**config.mk**
```make
export PLATFORM = ihp-sg13g2
export DESIGN_NAME = hamming_scrub_ctrl_flat
export DESIGN_NICKNAME = d
export VERILOG_FILES = /design/src/rtl/hamming_scrub_ctrl_pkg.sv /design/src/rtl/hamming_scrub_ctrl_if.sv /design/src/rtl/hamming_scrub_ctrl_scrub_timer.sv /design/src/rtl/hamming_scrub_ctrl.sv /design/src/flat_wrapper.sv
export SDC_FILE = /design/constraint.sdc
export NUM_CORES = 1
export LEC_CHECK = 0
export ABC_AREA = 1
export BUFFER_PORTS_ARGS = -buffer_cell sg13g2_buf_2
export CAP_MARGIN = 5
export CORE_MARGIN = 18
export CORE_UTILIZATION = 45
export CTS_BUF_LIST = sg13g2_buf_16
export DETAILED_ROUTE_END_ITERATION = 10
export PLACE_DENSITY_LB_ADDON = 0.3
export SETUP_SLACK_MARGIN = 0.5
export SYNTH_ARGS = -nofsm -noshare
export SYNTH_HDL_FRONTEND = slang
export SYNTH_HIERARCHICAL = 1
export SYNTH_SLANG_ARGS = --single-unit
```
**constraint.sdc**
```tcl
create_clock -name clk -period 1.9 [get_ports clk]
set_input_delay 0.57 -clock clk [delete_from_list [all_inputs] [get_ports clk]]
set_output_delay 0.57 -clock clk [all_outputs]
set_load 0.05 [all_outputs]
```
**src/rtl/hamming_scrub_ctrl_pkg.sv**
```systemverilog
// Shared definitions for the Hamming(7,4) scrub controller: default geometry,
// FSM state encoding and the saturating correction-counter helper.
package hamming_pkg;

    localparam int DEF_WIDTH       = 16;
    localparam int DEF_BLOCKS      = DEF_WIDTH / 4;
    localparam int DEF_PARITY_BITS = DEF_BLOCKS * 3;
    localparam int CORR_COUNT_W    = 8;

    typedef enum logic [2:0] {
        ST_RUN,
        ST_ENCODE,
        ST_CHECK,
        ST_CORRECT,
        ST_VERIFY,
        ST_FAULT
    } scrub_state_e;

    // Increment that sticks at all-ones instead of wrapping.
    function automatic logic [CORR_COUNT_W-1:0] sat_inc(input logic [CORR_COUNT_W-1:0] v);
        return (&v) ? v : v + 1'b1;
    endfunction

endpackage

```
**src/rtl/hamming_scrub_ctrl_if.sv**
```systemverilog
// Handshake and status bundle between the counter datapath/requester (master)
// and the scrub controller (slave).
interface hamming_scrub_ctrl_if import hamming_pkg::*; #(
    parameter int PARITY_BITS = DEF_PARITY_BITS
);
    logic                    count_req;
    logic                    count_ready;
    logic                    scrub_req;
    logic [PARITY_BITS-1:0]  syndrome;
    logic                    cnt_enable;
    logic                    corr_apply;
    logic                    scrub_busy;
    logic                    scrub_done;
    logic                    fault;
    logic [CORR_COUNT_W-1:0] corr_count;

    modport master (
        output count_req, scrub_req, syndrome,
        input  count_ready, cnt_enable, corr_apply, scrub_busy, scrub_done, fault, corr_count
    );

    modport slave (
        input  count_req, scrub_req, syndrome,
        output count_ready, cnt_enable, corr_apply, scrub_busy, scrub_done, fault, corr_count
    );
endinterface

```
**src/rtl/hamming_scrub_ctrl_scrub_timer.sv**
```systemverilog
// Scrub period timer: counts enabled cycles, clear has priority, tc flags the
// last count of the period.
module scrub_timer #(
    parameter int PERIOD = 256
) (
    input  logic clk,
    input  logic reset,
    input  logic clear,
    input  logic enable,
    output logic tc
);
    localparam int            TW   = $clog2(PERIOD + 1);
    localparam logic [TW-1:0] LAST = TW'(PERIOD - 1);

    logic [TW-1:0] count_q;

    // Period counter; clear wins over enable so leaving RUN always restarts it.
    always_ff @(posedge clk or negedge reset) begin
        // NOTE: non-blocking assignments so every flop samples pre-edge values.
        if (!reset) begin
            count_q <= '0;
        end else if (clear) begin
            count_q <= '0;
        end else if (enable) begin
            count_q <= count_q + 1'b1;
        end
    end

    assign tc = (count_q == LAST);

endmodule

```
**src/rtl/hamming_scrub_ctrl.sv**
```systemverilog
// Scrub controller for a Hamming(7,4)-protected counter: pauses the requester,
// has the datapath re-encode parity, checks the syndrome, applies up to
// MAX_RETRY corrections and raises a sticky fault if they do not clear it.
module hamming_scrub_ctrl import hamming_pkg::*; #(
    parameter int WIDTH        = DEF_WIDTH,
    parameter int BLOCKS       = WIDTH / 4,
    parameter int PARITY_BITS  = BLOCKS * 3,
    parameter int SCRUB_PERIOD = 256,
    parameter int MAX_RETRY    = 2
) (
    input logic                 clk,
    input logic                 reset,
    hamming_scrub_ctrl_if.slave bus
);
    localparam int            RW          = $clog2(MAX_RETRY + 2);
    localparam logic [RW-1:0] RETRY_LIMIT = RW'(MAX_RETRY);

    scrub_state_e            state_q, state_d;
    logic [RW-1:0]           retry_q;
    logic [CORR_COUNT_W-1:0] corr_count_q;
    logic                    count_ready_q, scrub_busy_q, scrub_done_q;
    logic                    corr_apply_q, fault_q;
    logic [PARITY_BITS-1:0]  syn;
    logic                    syn_nz;
    logic                    timer_tc;
    logic                    start_scrub;

    assign syn    = bus.syndrome;
    assign syn_nz = |syn;

    scrub_timer #(.PERIOD(SCRUB_PERIOD)) u_timer (
        .clk    (clk),
        .reset  (reset),
        .clear  (start_scrub),
        .enable ((state_q == ST_RUN) && bus.count_req),
        .tc     (timer_tc)
    );

    // Next-state decode; scrub_req is only looked at in RUN, so requests
    // arriving mid-scrub are dropped rather than queued.
    always_comb begin
        // NOTE: defaults first so every path assigns state_d (no latch).
        state_d     = state_q;
        start_scrub = 1'b0;
        case (state_q)
            ST_RUN: begin
                if (bus.scrub_req || (timer_tc && bus.count_req)) begin
                    start_scrub = 1'b1;
                    state_d     = ST_ENCODE;
                end
            end
            ST_ENCODE:  state_d = ST_CHECK;
            ST_CHECK:   state_d = syn_nz ? ST_CORRECT : ST_RUN;
            ST_CORRECT: state_d = ST_VERIFY;
            ST_VERIFY: begin
                if (!syn_nz) begin
                    state_d = ST_RUN;
                end else if (retry_q < RETRY_LIMIT) begin
                    state_d = ST_CORRECT;
                end else begin
                    state_d = ST_FAULT;
                end
            end
            ST_FAULT:   state_d = ST_FAULT;
            default:    state_d = ST_RUN;
        endcase
    end

    // State, retry/correction counters and registered outputs decoded from the
    // upcoming state so each output lines up with the state it describes.
    always_ff @(posedge clk or negedge reset) begin
        if (!reset) begin
            state_q       <= ST_RUN;
            retry_q       <= '0;
            corr_count_q  <= '0;
            count_ready_q <= 1'b1;
            scrub_busy_q  <= 1'b0;
            scrub_done_q  <= 1'b0;
            corr_apply_q  <= 1'b0;
            fault_q       <= 1'b0;
        end else begin
            state_q       <= state_d;
            count_ready_q <= (state_d == ST_RUN);
            scrub_busy_q  <= (state_d != ST_RUN) && (state_d != ST_FAULT);
            fault_q       <= (state_d == ST_FAULT);
            corr_apply_q  <= (state_d == ST_CORRECT);
            scrub_done_q  <= ((state_q == ST_CHECK) || (state_q == ST_VERIFY)) && (state_d == ST_RUN);
            if (state_d == ST_ENCODE) begin
                retry_q <= '0;
            end else if (state_d == ST_CORRECT) begin
                retry_q      <= retry_q + 1'b1;
                corr_count_q <= sat_inc(corr_count_q);
            end
        end
    end

    // cnt_enable follows count_req combinationally in RUN; gating with reset
    // keeps the datapath frozen while reset is held even though RUN is shown.
    assign bus.cnt_enable  = reset & count_ready_q & bus.count_req;
    assign bus.count_ready = count_ready_q;
    assign bus.scrub_busy  = scrub_busy_q;
    assign bus.scrub_done  = scrub_done_q;
    assign bus.corr_apply  = corr_apply_q;
    assign bus.fault       = fault_q;
    assign bus.corr_count  = corr_count_q;

endmodule

```
**src/flat_wrapper.sv**
```systemverilog
// flat-port wrapper written by rule: the top's interface ports become plain ports
module hamming_scrub_ctrl_flat import hamming_pkg::*;
#(
    parameter int WIDTH        = DEF_WIDTH,
    parameter int BLOCKS       = WIDTH / 4,
    parameter int PARITY_BITS  = BLOCKS * 3,
    parameter int SCRUB_PERIOD = 256,
    parameter int MAX_RETRY    = 2
)
  (clk, reset, bus_count_req, bus_scrub_req, bus_syndrome, bus_count_ready, bus_cnt_enable, bus_corr_apply, bus_scrub_busy, bus_scrub_done, bus_fault, bus_corr_count);
  hamming_scrub_ctrl_if #(.PARITY_BITS(PARITY_BITS)) bus_i ();
  input logic clk;
  input logic reset;
  input wire logic [$bits(bus_i.count_req)-1:0] bus_count_req;
  input wire logic [$bits(bus_i.scrub_req)-1:0] bus_scrub_req;
  input wire logic [$bits(bus_i.syndrome)-1:0] bus_syndrome;
  output wire logic [$bits(bus_i.count_ready)-1:0] bus_count_ready;
  output wire logic [$bits(bus_i.cnt_enable)-1:0] bus_cnt_enable;
  output wire logic [$bits(bus_i.corr_apply)-1:0] bus_corr_apply;
  output wire logic [$bits(bus_i.scrub_busy)-1:0] bus_scrub_busy;
  output wire logic [$bits(bus_i.scrub_done)-1:0] bus_scrub_done;
  output wire logic [$bits(bus_i.fault)-1:0] bus_fault;
  output wire logic [$bits(bus_i.corr_count)-1:0] bus_corr_count;
  assign bus_i.count_req = bus_count_req;
  assign bus_i.scrub_req = bus_scrub_req;
  assign bus_i.syndrome = bus_syndrome;
  assign bus_count_ready = bus_i.count_ready;
  assign bus_cnt_enable = bus_i.cnt_enable;
  assign bus_corr_apply = bus_i.corr_apply;
  assign bus_scrub_busy = bus_i.scrub_busy;
  assign bus_scrub_done = bus_i.scrub_done;
  assign bus_fault = bus_i.fault;
  assign bus_corr_count = bus_i.corr_count;
  hamming_scrub_ctrl #(.WIDTH(WIDTH), .BLOCKS(BLOCKS), .PARITY_BITS(PARITY_BITS), .SCRUB_PERIOD(SCRUB_PERIOD), .MAX_RETRY(MAX_RETRY)) u_core (.clk(clk), .reset(reset), .bus(bus_i));
endmodule
```
Word-level counts from Yosys, hierarchy flattened
Cells that the tools add are included.
Cells by class
  bitwise gates (word level): 4
  equal/unequal tests: 10
  add/subtract/negate cells: 3
  magnitude comparators: 1
  reduce and logical (&&, ||, !) cells: 14
  multiplexer cells: 11
Operator list (count)
  9-bit two-way mux: 2
  3-bit one-hot mux with 6 select lines: 1
  12-bit OR reduction: 1
  9-bit by 1-bit adder with 9-bit output, second input constant: 1
  3-bit by 2-bit equality test with 1-bit output, second input constant: 3
  3-bit equality test, second input constant: 3
  9-bit by 8-bit equality test with 1-bit output, second input constant: 1
  3-bit two-way mux: 3
  8-bit by 1-bit adder with 8-bit output, second input constant: 1
  8-bit AND reduction: 1
  3-bit by 1-bit equality test with 1-bit output, second input constant: 2
  3-bit zero test: 2
  2-bit two-way mux: 3
  1-bit logical AND: 4
  2-bit nonzero test: 2
  3-bit inequality test, second input constant: 1
  3-bit AND reduction: 1
  3-bit nonzero test: 1
  2-bit by 1-bit adder with 2-bit output, second input constant: 1
  1-bit bitwise AND: 2
  1-bit logical OR: 2
  2-bit < comparator, second input constant: 1
  1-bit two-way mux: 2
  1-bit inverter: 2
Word-level totals
  register bits: 27

Longest topological paths before layout
Gate-level depths: netlist (run 1).
  word-level depth: 8
  mapped depth: 13
  gate-level depth less buffers: 13

Hierarchy
Netlist (run 1), hierarchy kept.
Modules (own cells, without submodules)
  hamming_scrub_ctrl: area each 1631.1 sq um, sequential area each 881.8 sq um, times used 1, cells an instance 106
  scrub_timer: area each 832.8 sq um, sequential area each 440.9 sq um, times used 1, cells an instance 53

Worst setup path after synthesis (run 1)
Ideal clock, no wire load.
  path type: in2out
  start: input port reset
  end: output port bus_cnt_enable
  setup slack: 514 ps
  arrival: 816 ps
  stages: 1
  path buffers: 0
  required time: 1330 ps
  cell sequence: and3_1
On the way
  longest elaborated chain between the ends: 2
RTL lines
  from (decl): line flat_wrapper.sv:13  | input logic reset;
  1-bit bitwise AND (2 in a row): line hamming_scrub_ctrl.sv:99  | assign bus.cnt_enable = reset & count_ready_q & bus.count_req;
  to (decl): line flat_wrapper.sv:18  | output wire logic [$bits(bus_i.cnt_enable)-1:0] bus_cnt_enable;
No other way between the ends.

Worst setup path after layout (run 1)
  start: input port bus_count_req
  end: output port bus_cnt_enable
On the way
  longest elaborated chain between the ends: 1
RTL lines
  from (decl): line flat_wrapper.sv:14  | input wire logic [$bits(bus_i.count_req)-1:0] bus_count_req;
  1-bit bitwise AND: line hamming_scrub_ctrl.sv:99
No other way between the ends.

==> results.cfg, run 1 <==
[yosys]
syn_avg_cell_area_um2 = 15.50
synth_seq_area_share = 0.5368
synth_flop_cell = dfrbpq_1
ys_types = 24
synthSimpleGateAreaFrac = 0.3623
muxShareOfSynthArea = 0
synth_xor_area_frac = 0.02946
synth_comb_area_leader = simple AND/OR/NAND/NOR gates
synth_nets = 175
ys_ff_latch = 27
synth_compound_area_frac = 0.02946
syn_area_mm2 = 0.002464
yosys_warnings = 5
synthCells = 159

[floorplanning]
die_h_um = 110.0
die_w_um = 110.0
nWellTaps = 0
placementRows = 19
core_area_mm2 = 0.005274
initial_core_util = 0.4671
ioPinCount = 30
die-area_mm2 = 0.01210

[timing]
fmax_ghz = 0.7042
fin_worst_skew_ns = 0.0007242
tightest_slew_ns = 0.2068
tns_ns = 0
finalSetupViolCount = 0
hold_violations = 0
slew_headroom = 0.9175
fanout_violations = 0
slew_viol_final = 0
holdWs_ns = 0.2923
post-route-min-period_ns = 1.420
min_period_over_period = 0.7474
rsz0062_at_grt = yes

[detailed_routing]
via_per_inst = 5.473
drc_errors = 0
wl_per_cell_um = 20.73
first_pass_iters = 4
drt_wl_total_um = 4208
vias = 1111
drt_iter0_drc = 56
detail-route-antenna-nets = 0

[worst_hold_path]
hold_path_class = flip-flop to flip-flop
holdPathEnd = u_core/u_timer/count_q[6]$_DFFE_PN0P_
hold_start = u_core/u_timer/count_q[6]$_DFFE_PN0P_
whs_path_depth = 2

[clock_tree]
cts_buffers = 5
clock_sinks = 27
tritoncts = built
path_clk_slew_ns = 0.02
cts_max_path_buffers = 2
root_buffer = buf_16
htree_num_levels = 2
insertion_delay_ns = 0.13

[global_routing]
grt_util_metal3 = 0.07041
grt_max_degree = 9
grtUsagemetal2 = 0.1360
track_usage = 0.04935
grt_pass1_wl_um = 6717
grt.overflow.total = 0
antenna_found_initial = 0
first_global_vias = 1121
busiest_layer = Metal2
grt.metal4_usage = 0

[layout]
antennaDiodeCount = 0
finish.instance_area_mm2 = 0.003135
num-fill-cells = 278
area_delta_synth_final_pct = 27.25
finalNetCount = 220
drive_above_1_share = 0.2709

[worst_setup_path]
r2r_end = u_core/bus.corr_count[0]$_DFFE_PN0P_
reg2reg_depth = 6
start_kind = input port
r2r-start = u_core/bus.corr_count[0]$_DFFE_PN0P_
r2r_slack_ns = 0.58
max_stage_delay_ns = 0.13
path_cells = buf_16 -> and3_1 -> buf_8
slowest_stage = and3_1
cp.required_ns = 1.33
path_max_fanout = 3
crit_type = input port to output port
critical_path.endpoint_type = output port
cp.arrival_ns = 0.85

[power]
ir_drop_mv = 3.135
p_leak_nw = 154.3
power_density_mw_per_mm2 = 752.9

[place]
gp_congestion = 0.5615
post_dp_cell_area_mm2 = 0.002754
dp_hpwl_um = 3280
numPortBuffers = 29

[outcome]
outcome = finished clean

[run]
cap_violations = 0
-- worst max path at each step --
| stage | start | endpoint | slack, ns | depth (start not counted) |
|---|---|---|---|---|
| 4_1_cts | bus_count_req | bus_cnt_enable | 0.47 | 3 |
| 3_5_place_dp | bus_syndrome[4] | u_core/bus.scrub_done$_DFF_PN0_ | 0.36 | 10 |
| 3_3_place_gp | reset | bus_cnt_enable | 0.40 | 3 |
| 5_1_grt | u_core/bus.corr_count[0]$_DFFE_PN0P_ | u_core/bus.corr_count[5]$_DFFE_PN0P_ | 0.45 | 7 |
| 6_report | bus_count_req | bus_cnt_enable | 0.48 | 3 |
| 2_1_floorplan | reset | bus_cnt_enable | 0.51 | 1 |
-- power by group --
group / internal (mW) / switching, mW
sequential: 0.999 / 0.0823
combinational: 0.277 / 0.465
clock: 0.385 / 0.153
-- worst max-delay path, delay by kind of cell --
| kind | cells | cell delay [ns] |
|---|---|---|
| AND/OR/NAND/NOR | 1 | 0.13 |
| buffers and inverters | 2 | 0.15 |
-- area by class of cell --
class                           instances  area [um2]  share of cell area
Clock inverter                          1       5.443            0.001736
Inverter                               17       97.98             0.03125
Clock buffer                            5       226.8             0.07234
Timing Repair Buffer                   39       430.0              0.1372
Multi-Input combinational cell        114        1052              0.3356
Sequential cell                        27        1323              0.4219
-- repair_timing --
item	in CTS	in global routing
resized for setup	8	7
setup buffers	0	5
cloned	0	0
pin swaps	1	1
hold buffers	0	0
endpoints found under the hold margin	0	0
setup endpoints to repair	2	16
-- logic make-up (layout without fill, tap and decap cells) --
group	count (synthesis)	count (layout)
compound gates	8	8
buf+inv	18	62
flops	27	27
xor+xnor	5	5
simple gates	101	101
-- sequential cells by signal, indices dropped and copies added (netlist names) --
name and count:
u_core/bus.corr_apply 1, u_core/bus.corr_count 8, u_core/bus.count_ready 1, u_core/bus.fault 1, u_core/bus.scrub_busy 1, u_core/bus.scrub_done 1, u_core/retry_q 2, u_core/state_q 3
u_core/u_timer/count_q 9
-- through the flow --
step / std cells / setup slack [ns] / power [mW] / utilization
floorplan: 159 / 0.5141 / 1.584 / -
global placement: 192 / 0.3963 / 1.743 / 0.5222
detailed placement: 192 / 0.3648 / 1.765 / 0.5222
CTS: 198 / 0.4720 / 2.325 / 0.5834
global route: 203 / 0.4489 / 2.480 / 0.5944
finish: 203 / 0.4799 / 2.361 / 0.5944
-- synthesized netlist by cell type (3+ instances only) --
master	instances	area share
a21oi_1	6	0.022
nor2_1	28	0.082
nor2b_2	3	0.015
dfrbpq_1	27	0.54
inv_1	16	0.035
nand2_1	20	0.059
nand2_2	3	0.013
nor2_2	3	0.013
nor2b_1	6	0.022
and2_1	3	0.011
nand3_1	12	0.044
nor3_1	14	0.052
xor2_1	4	0.024
-- layer usage --
| metal | up-vias | wire, um |
|---|---|---|
| Metal5 | - | 0 |
| Metal4 | 0 | 30 |
| Metal3 | 12 | 1621 |
| Metal2 | 482 | 2557 |
| Metal1 | 617 | - |
-- layout by cell type (no fill, tap or decap), types with 3 or more instances in the layout --
master	n
nor2_1	27
dfrbpq_1	27
buf_2	26
nand2_1	18
inv_1	15
nor3_1	14
nand3_1	12
buf_1	9
buf_16	7
a21oi_1	6
nand2_2	5
nor2b_1	5
nor2_2	4
nor2b_2	4
xor2_1	4
inv_2	3
and2_1	3
(Power assumes the default switching activity.)
==> run 2: changes to the inputs <==
==> constraint.sdc (replaced) <==
create_clock -name clk -period 1.3 [get_ports clk]
set_input_delay 0.39 -clock clk [delete_from_list [all_inputs] [get_ports clk]]
set_output_delay 0.39 -clock clk [all_outputs]
set_load 0.05 [all_outputs]
==> results.cfg, run 2 (synthesis results as in run 1) <==
[worst_setup_path]
startpoint = bus_syndrome[4]
reg2reg_depth = 7
r2r_slack_ns = 0.08
r2r_end = u_core/bus.corr_count[3]$_DFFE_PN0P_
path_max_fanout = 2
r2r-start = u_core/bus.corr_count[2]$_DFFE_PN0P_
critical_path.endpoint_type = flip-flop
start_kind = input port
cp.arrival_ns = 1.25
cp.required_ns = 1.30
crit_type = input port to flip-flop

[run]
cap_violations = 0

[layout]
finalNetCount = 297
drive_above_1_share = 0.5142
final_common_cell = buf_1
finish.instance_area_mm2 = 0.004494
num-fill-cells = 152
largest_reg_flops = 9
final_cell_mix = 59 x buf_1, 29 x buf_8, 21 x dfrbpq_2
regMostFlops = u_core/u_timer/count_q
antennaDiodeCount = 0
area_delta_synth_final_pct = 82.40

[worst_hold_path]
hold_start = u_core/u_timer/count_q[6]$_DFFE_PN0P_
whs_path_depth = 2
hold_path_class = flip-flop to flip-flop
holdPathEnd = u_core/u_timer/count_q[6]$_DFFE_PN0P_

[clock_tree]
holdBufCountCts = 0
insertion_delay_ns = 0.14
htree_num_levels = 2
root_buffer = buf_16
cts_buffers = 5
cts_max_path_buffers = 2
path_clk_slew_ns = 0.02
tritoncts = built
clock_sinks = 27

[floorplanning]
initial_core_util = 0.4671
nWellTaps = 0
die-area_mm2 = 0.01210
core_area_mm2 = 0.005274
die_w_um = 110.0
ioPinCount = 30
die_h_um = 110.0
placementRows = 19

[power]
total_power_mw = 4.771
ir_drop_mv = 8.536
p_leak_nw = 108.7
power_density_mw_per_mm2 = 1062

[place]
dp_hpwl_um = 3408
post_dp_cell_area_mm2 = 0.002874
dp_slack_ns = 0.009854
gp_congestion = 0.5735
numPortBuffers = 29

[global_routing]
antenna_found_initial = 0
track_usage = 0.07142
first_global_vias = 1466
grt_pass1_wl_um = 9504
grt_max_degree = 9
grt.overflow.total = 0

[detailed_routing]
detail-route-antenna-nets = 0
drt_iter0_drc = 152
vias = 1646
drc_errors = 0
drt_wl_total_um = 7727
via_per_inst = 5.837
first_pass_iters = 4
wl_per_cell_um = 27.40

[timing]
finalSetupViolCount = 0
hold_violations = 0
rsz0062_at_grt = yes
fanout_violations = 0
tightest_slew_ns = 0.2231
fmax_ghz = 0.8024
slew_headroom = 0.9110
min_period_over_period = 0.9587
worst_slack_ns = 0.05372
post-route-min-period_ns = 1.246
slew_viol_final = 0
fin_worst_skew_ns = 0.002643

[outcome]
outcome = finished clean
-- run 2: worst max-delay path by stage --
stage,end,slack (ns)
detailed placement,u_core/bus.corr_count[0]$_DFFE_PN0P_,0.01
finish,u_core/bus.scrub_done$_DFF_PN0_,0.05
CTS,u_core/bus.scrub_done$_DFF_PN0_,0.20
global route,u_core/bus.corr_count[3]$_DFFE_PN0P_,-0.02
floorplan,u_core/bus.corr_count[0]$_DFFE_PN0P_,0.14
global placement,u_core/bus.corr_count[0]$_DFFE_PN0P_,0.02
-- run 2: critical path, stage by stage --
cell	delay, ns
buf_16	0.06
nor2_2	0.08
nand2_2	0.08
nor2_2	0.07
nand2_2	0.06
buf_2	0.09
nand2_2	0.04
nand3_1	0.11
nor2_2	0.11
nand2_2	0.07
nor2b_1	0.09
-- run 2: area by class of cell --
class | instances | area [um2] | share of cell area
inverters | 17 | 130.6 | 0.02907
flip-flops and latches | 27 | 1361 | 0.3028
clock inverters | 3 | 16.33 | 0.003633
multi-input cells | 114 | 1196 | 0.2660
repair buffers | 116 | 1564 | 0.3480
clock buffers | 5 | 226.8 | 0.05046
-- run 2: timing repair --
action,CTS,global route
gates resized for setup,86,37
pin swaps,31,25
setup buffers,46,34
endpoints found under the setup margin,58,45
-- run 2: layer usage --
metal | GRT usage | vias up | wire length, um
Metal5 | 0 | - | 0
Metal4 | 0.003612 | 0 | 816
Metal3 | 0.08817 | 107 | 2626
Metal2 | 0.2119 | 756 | 4284
Metal1 | - | 783 | -
-- run 2: report_power, final --
| group | switching, mW | total (mW) | internal, mW |
|---|---|---|---|
| combinational | 1.11 | 2.32 | 1.21 |
| clock | 0.244 | 0.812 | 0.567 |
| sequential | 0.145 | 1.64 | 1.50 |
-- run 2: metrics by stage --
stage	hold WS, ns	std cells	util	setup TNS (ns)
2_1_floorplan	0.2698	159	-	0
3_3_place_gp	0.2846	194	0.5449	0
3_5_place_dp	0.2868	194	0.5449	0
4_1_cts	0.2989	248	0.7695	0
5_1_grt	0.3108	282	0.8521	-0.03347
6_report	0.2997	282	0.8521	0
==> run 3: changes to the inputs <==
--- a/config.mk
+++ b/config.mk
@@ -13,6 +13,7 @@
 export CTS_BUF_LIST = sg13g2_buf_16
 export DETAILED_ROUTE_END_ITERATION = 10
 export PLACE_DENSITY_LB_ADDON = 0.3
+export REMOVE_ABC_BUFFERS = 1
 export SETUP_SLACK_MARGIN = 0.5
 export SYNTH_ARGS = -nofsm -noshare
 export SYNTH_HDL_FRONTEND = slang
==> results.cfg, run 3 (synthesis results as in run 1) <==
[outcome]
outcome = finished clean

[clock_tree]
htree_num_levels = 2
path_clk_slew_ns = 0.02
holdBufCountCts = 0
root_buffer = buf_16
tritoncts = built
cts_buffers = 5
clock_sinks = 27
cts_max_path_buffers = 2
insertion_delay_ns = 0.14

[layout]
regMostFlops = u_core/u_timer/count_q
area_delta_synth_final_pct = 72.46
num-fill-cells = 171
multi_input_area_mm2 = 0.001234
antennaDiodeCount = 0
final_common_cell = buf_1
drive_above_1_share = 0.5216
largest_reg_flops = 9
finalNetCount = 272
final_util = 0.8056
final_cell_mix = 43 x buf_1, 28 x buf_8, 18 x nand2_2
regArea_mm2 = 0.001352
layoutNonFillerInstCount = 255

[timing]
worst_slack_ns = 0.1220
post-route-min-period_ns = 1.178
fmax_ghz = 0.8489
slew_viol_final = 0
fin_worst_skew_ns = 0.002499
tns_ns = 0
hold_violations = 0
finalSetupViolCount = 0
rsz0062_at_grt = yes
fanout_violations = 0
slew_headroom = 0.9148
min_period_over_period = 0.9061
tightest_slew_ns = 0.2137

[floorplanning]
ioPinCount = 30
core_area_mm2 = 0.005274
nWellTaps = 0
initial_core_util = 0.4671
placementRows = 19
die_h_um = 110.0
die_w_um = 110.0
die-area_mm2 = 0.01210

[worst_setup_path]
max_stage_delay_ns = 0.17
path_cells = buf_8 -> nor2_2 -> and2_1 -> nand2_2 -> nand3_1 -> buf_4 -> nor2_2 -> xor2_1
cp.required_ns = 1.30
r2r-start = u_core/state_q[0]$_DFF_PN0_
worst_path_most_repeated_cell = nor2_2
crit_type = input port to flip-flop
slowest_stage = nor2_2
cp.arrival_ns = 1.18
reg2reg_depth = 7
start_kind = input port
path_buf_inv = 2
r2r_slack_ns = 0.13
critPathTopFamily = simple AND/OR/NAND/NOR gates
path_max_fanout = 8
r2r_end = u_core/bus.corr_count[0]$_DFFE_PN0P_
critical_path.endpoint_type = flip-flop

[global_routing]
grt_pass1_wl_um = 9021
antenna_found_initial = 0
first_global_vias = 1312
grt_max_degree = 9
track_usage = 0.06774
grt.overflow.total = 0

[detailed_routing]
wl_per_cell_um = 25.67
drc_errors = 0
via_per_inst = 5.773
detail-route-antenna-nets = 0
drt_iter0_drc = 189
first_pass_iters = 4
vias = 1472
drt_wl_total_um = 6546

[power]
ir_drop_mv = 6.891
p_leak_nw = 118.5
power_density_mw_per_mm2 = 1039

[place]
dp_slack_ns = 0.03937
numPortBuffers = 29
gp_congestion = 0.5615
placedCellCount = 198
dp_hpwl_um = 3441

[run]
cap_violations = 0

[worst_hold_path]
hold_path_class = flip-flop to flip-flop
hold_start = u_core/u_timer/count_q[6]$_DFFE_PN0P_
whs_path_depth = 2
holdPathEnd = u_core/u_timer/count_q[6]$_DFFE_PN0P_
==> run 3: changes by cell type in the layout (fill, tap and decap cells not counted), sizes merged <==
cell  before  now
buf      121   96
inv       20   18
==> run 3: where the power goes <==
part	switching (mW)	internal [mW]
sequential	0.127	1.49
combinational	1.00	0.995
clock	0.237	0.562
==> run 3: metal layers <==
| metal | wire length, um | GRT usage | part of all wire |
|---|---|---|---|
| Metal2 | 3992 | 0.2035 | 0.61 |
| Metal3 | 2187 | 0.08136 | 0.33 |
| Metal4 | 367 | 0.004013 | 0.056 |
| Metal5 | 0 | 0 | 0 |
==> run 3: worst max path at each step <==
stage | startpoint | to | slack (ns) | cells past startpoint
2_1_floorplan | u_core/bus.corr_count[0]$_DFFE_PN0P_ | u_core/bus.corr_count[0]$_DFFE_PN0P_ | 0.01 | 6
3_3_place_gp | bus_syndrome[2] | u_core/bus.scrub_done$_DFF_PN0_ | 0.08 | 10
3_5_place_dp | bus_syndrome[2] | u_core/bus.corr_count[5]$_DFFE_PN0P_ | 0.04 | 10
4_1_cts | bus_syndrome[11] | u_core/bus.corr_count[5]$_DFFE_PN0P_ | 0.24 | 9
5_1_grt | u_core/state_q[0]$_DFF_PN0_ | u_core/bus.corr_count[0]$_DFFE_PN0P_ | 0.06 | 7
6_report | bus_syndrome[9] | u_core/bus.corr_count[0]$_DFFE_PN0P_ | 0.12 | 8
==> run 3: cell type report <==
type | instances | area share
multi-input combinational | 114 | 0.2903
inverter | 17 | 0.02861
clock inverter | 1 | 0.001281
sequential | 27 | 0.3181
timing repair buffer | 91 | 0.3083
clock buffer | 5 | 0.05337
==> run 3: per-stage QoR <==
step	area, um2	power [mW]	hold WS, ns
after floorplan	2455	2.304	0.2702
after global placement	2800	2.589	0.2828
after detailed placement	2800	2.625	0.2872
after CTS	3981	4.058	0.3074
after global routing	4249	4.593	0.3269
final	4249	4.415	0.3101
==> run 3: timing repair <==
action                                  4_1_cts  5_1_grt
setup buffers                                34       17
endpoints found under the setup margin       63       47
gates resized for setup                     109       27
pin swaps                                    44       24
==> run 3: worst register-to-register path, stage by stage (launching register included) <==
cell	delay, ns
dfrbpq_2	0.20
inv_2	0.05
nand3_1	0.12
nand2_2	0.07
nand3_1	0.14
buf_4	0.14
nor2_2	0.17
xor2_1	0.15
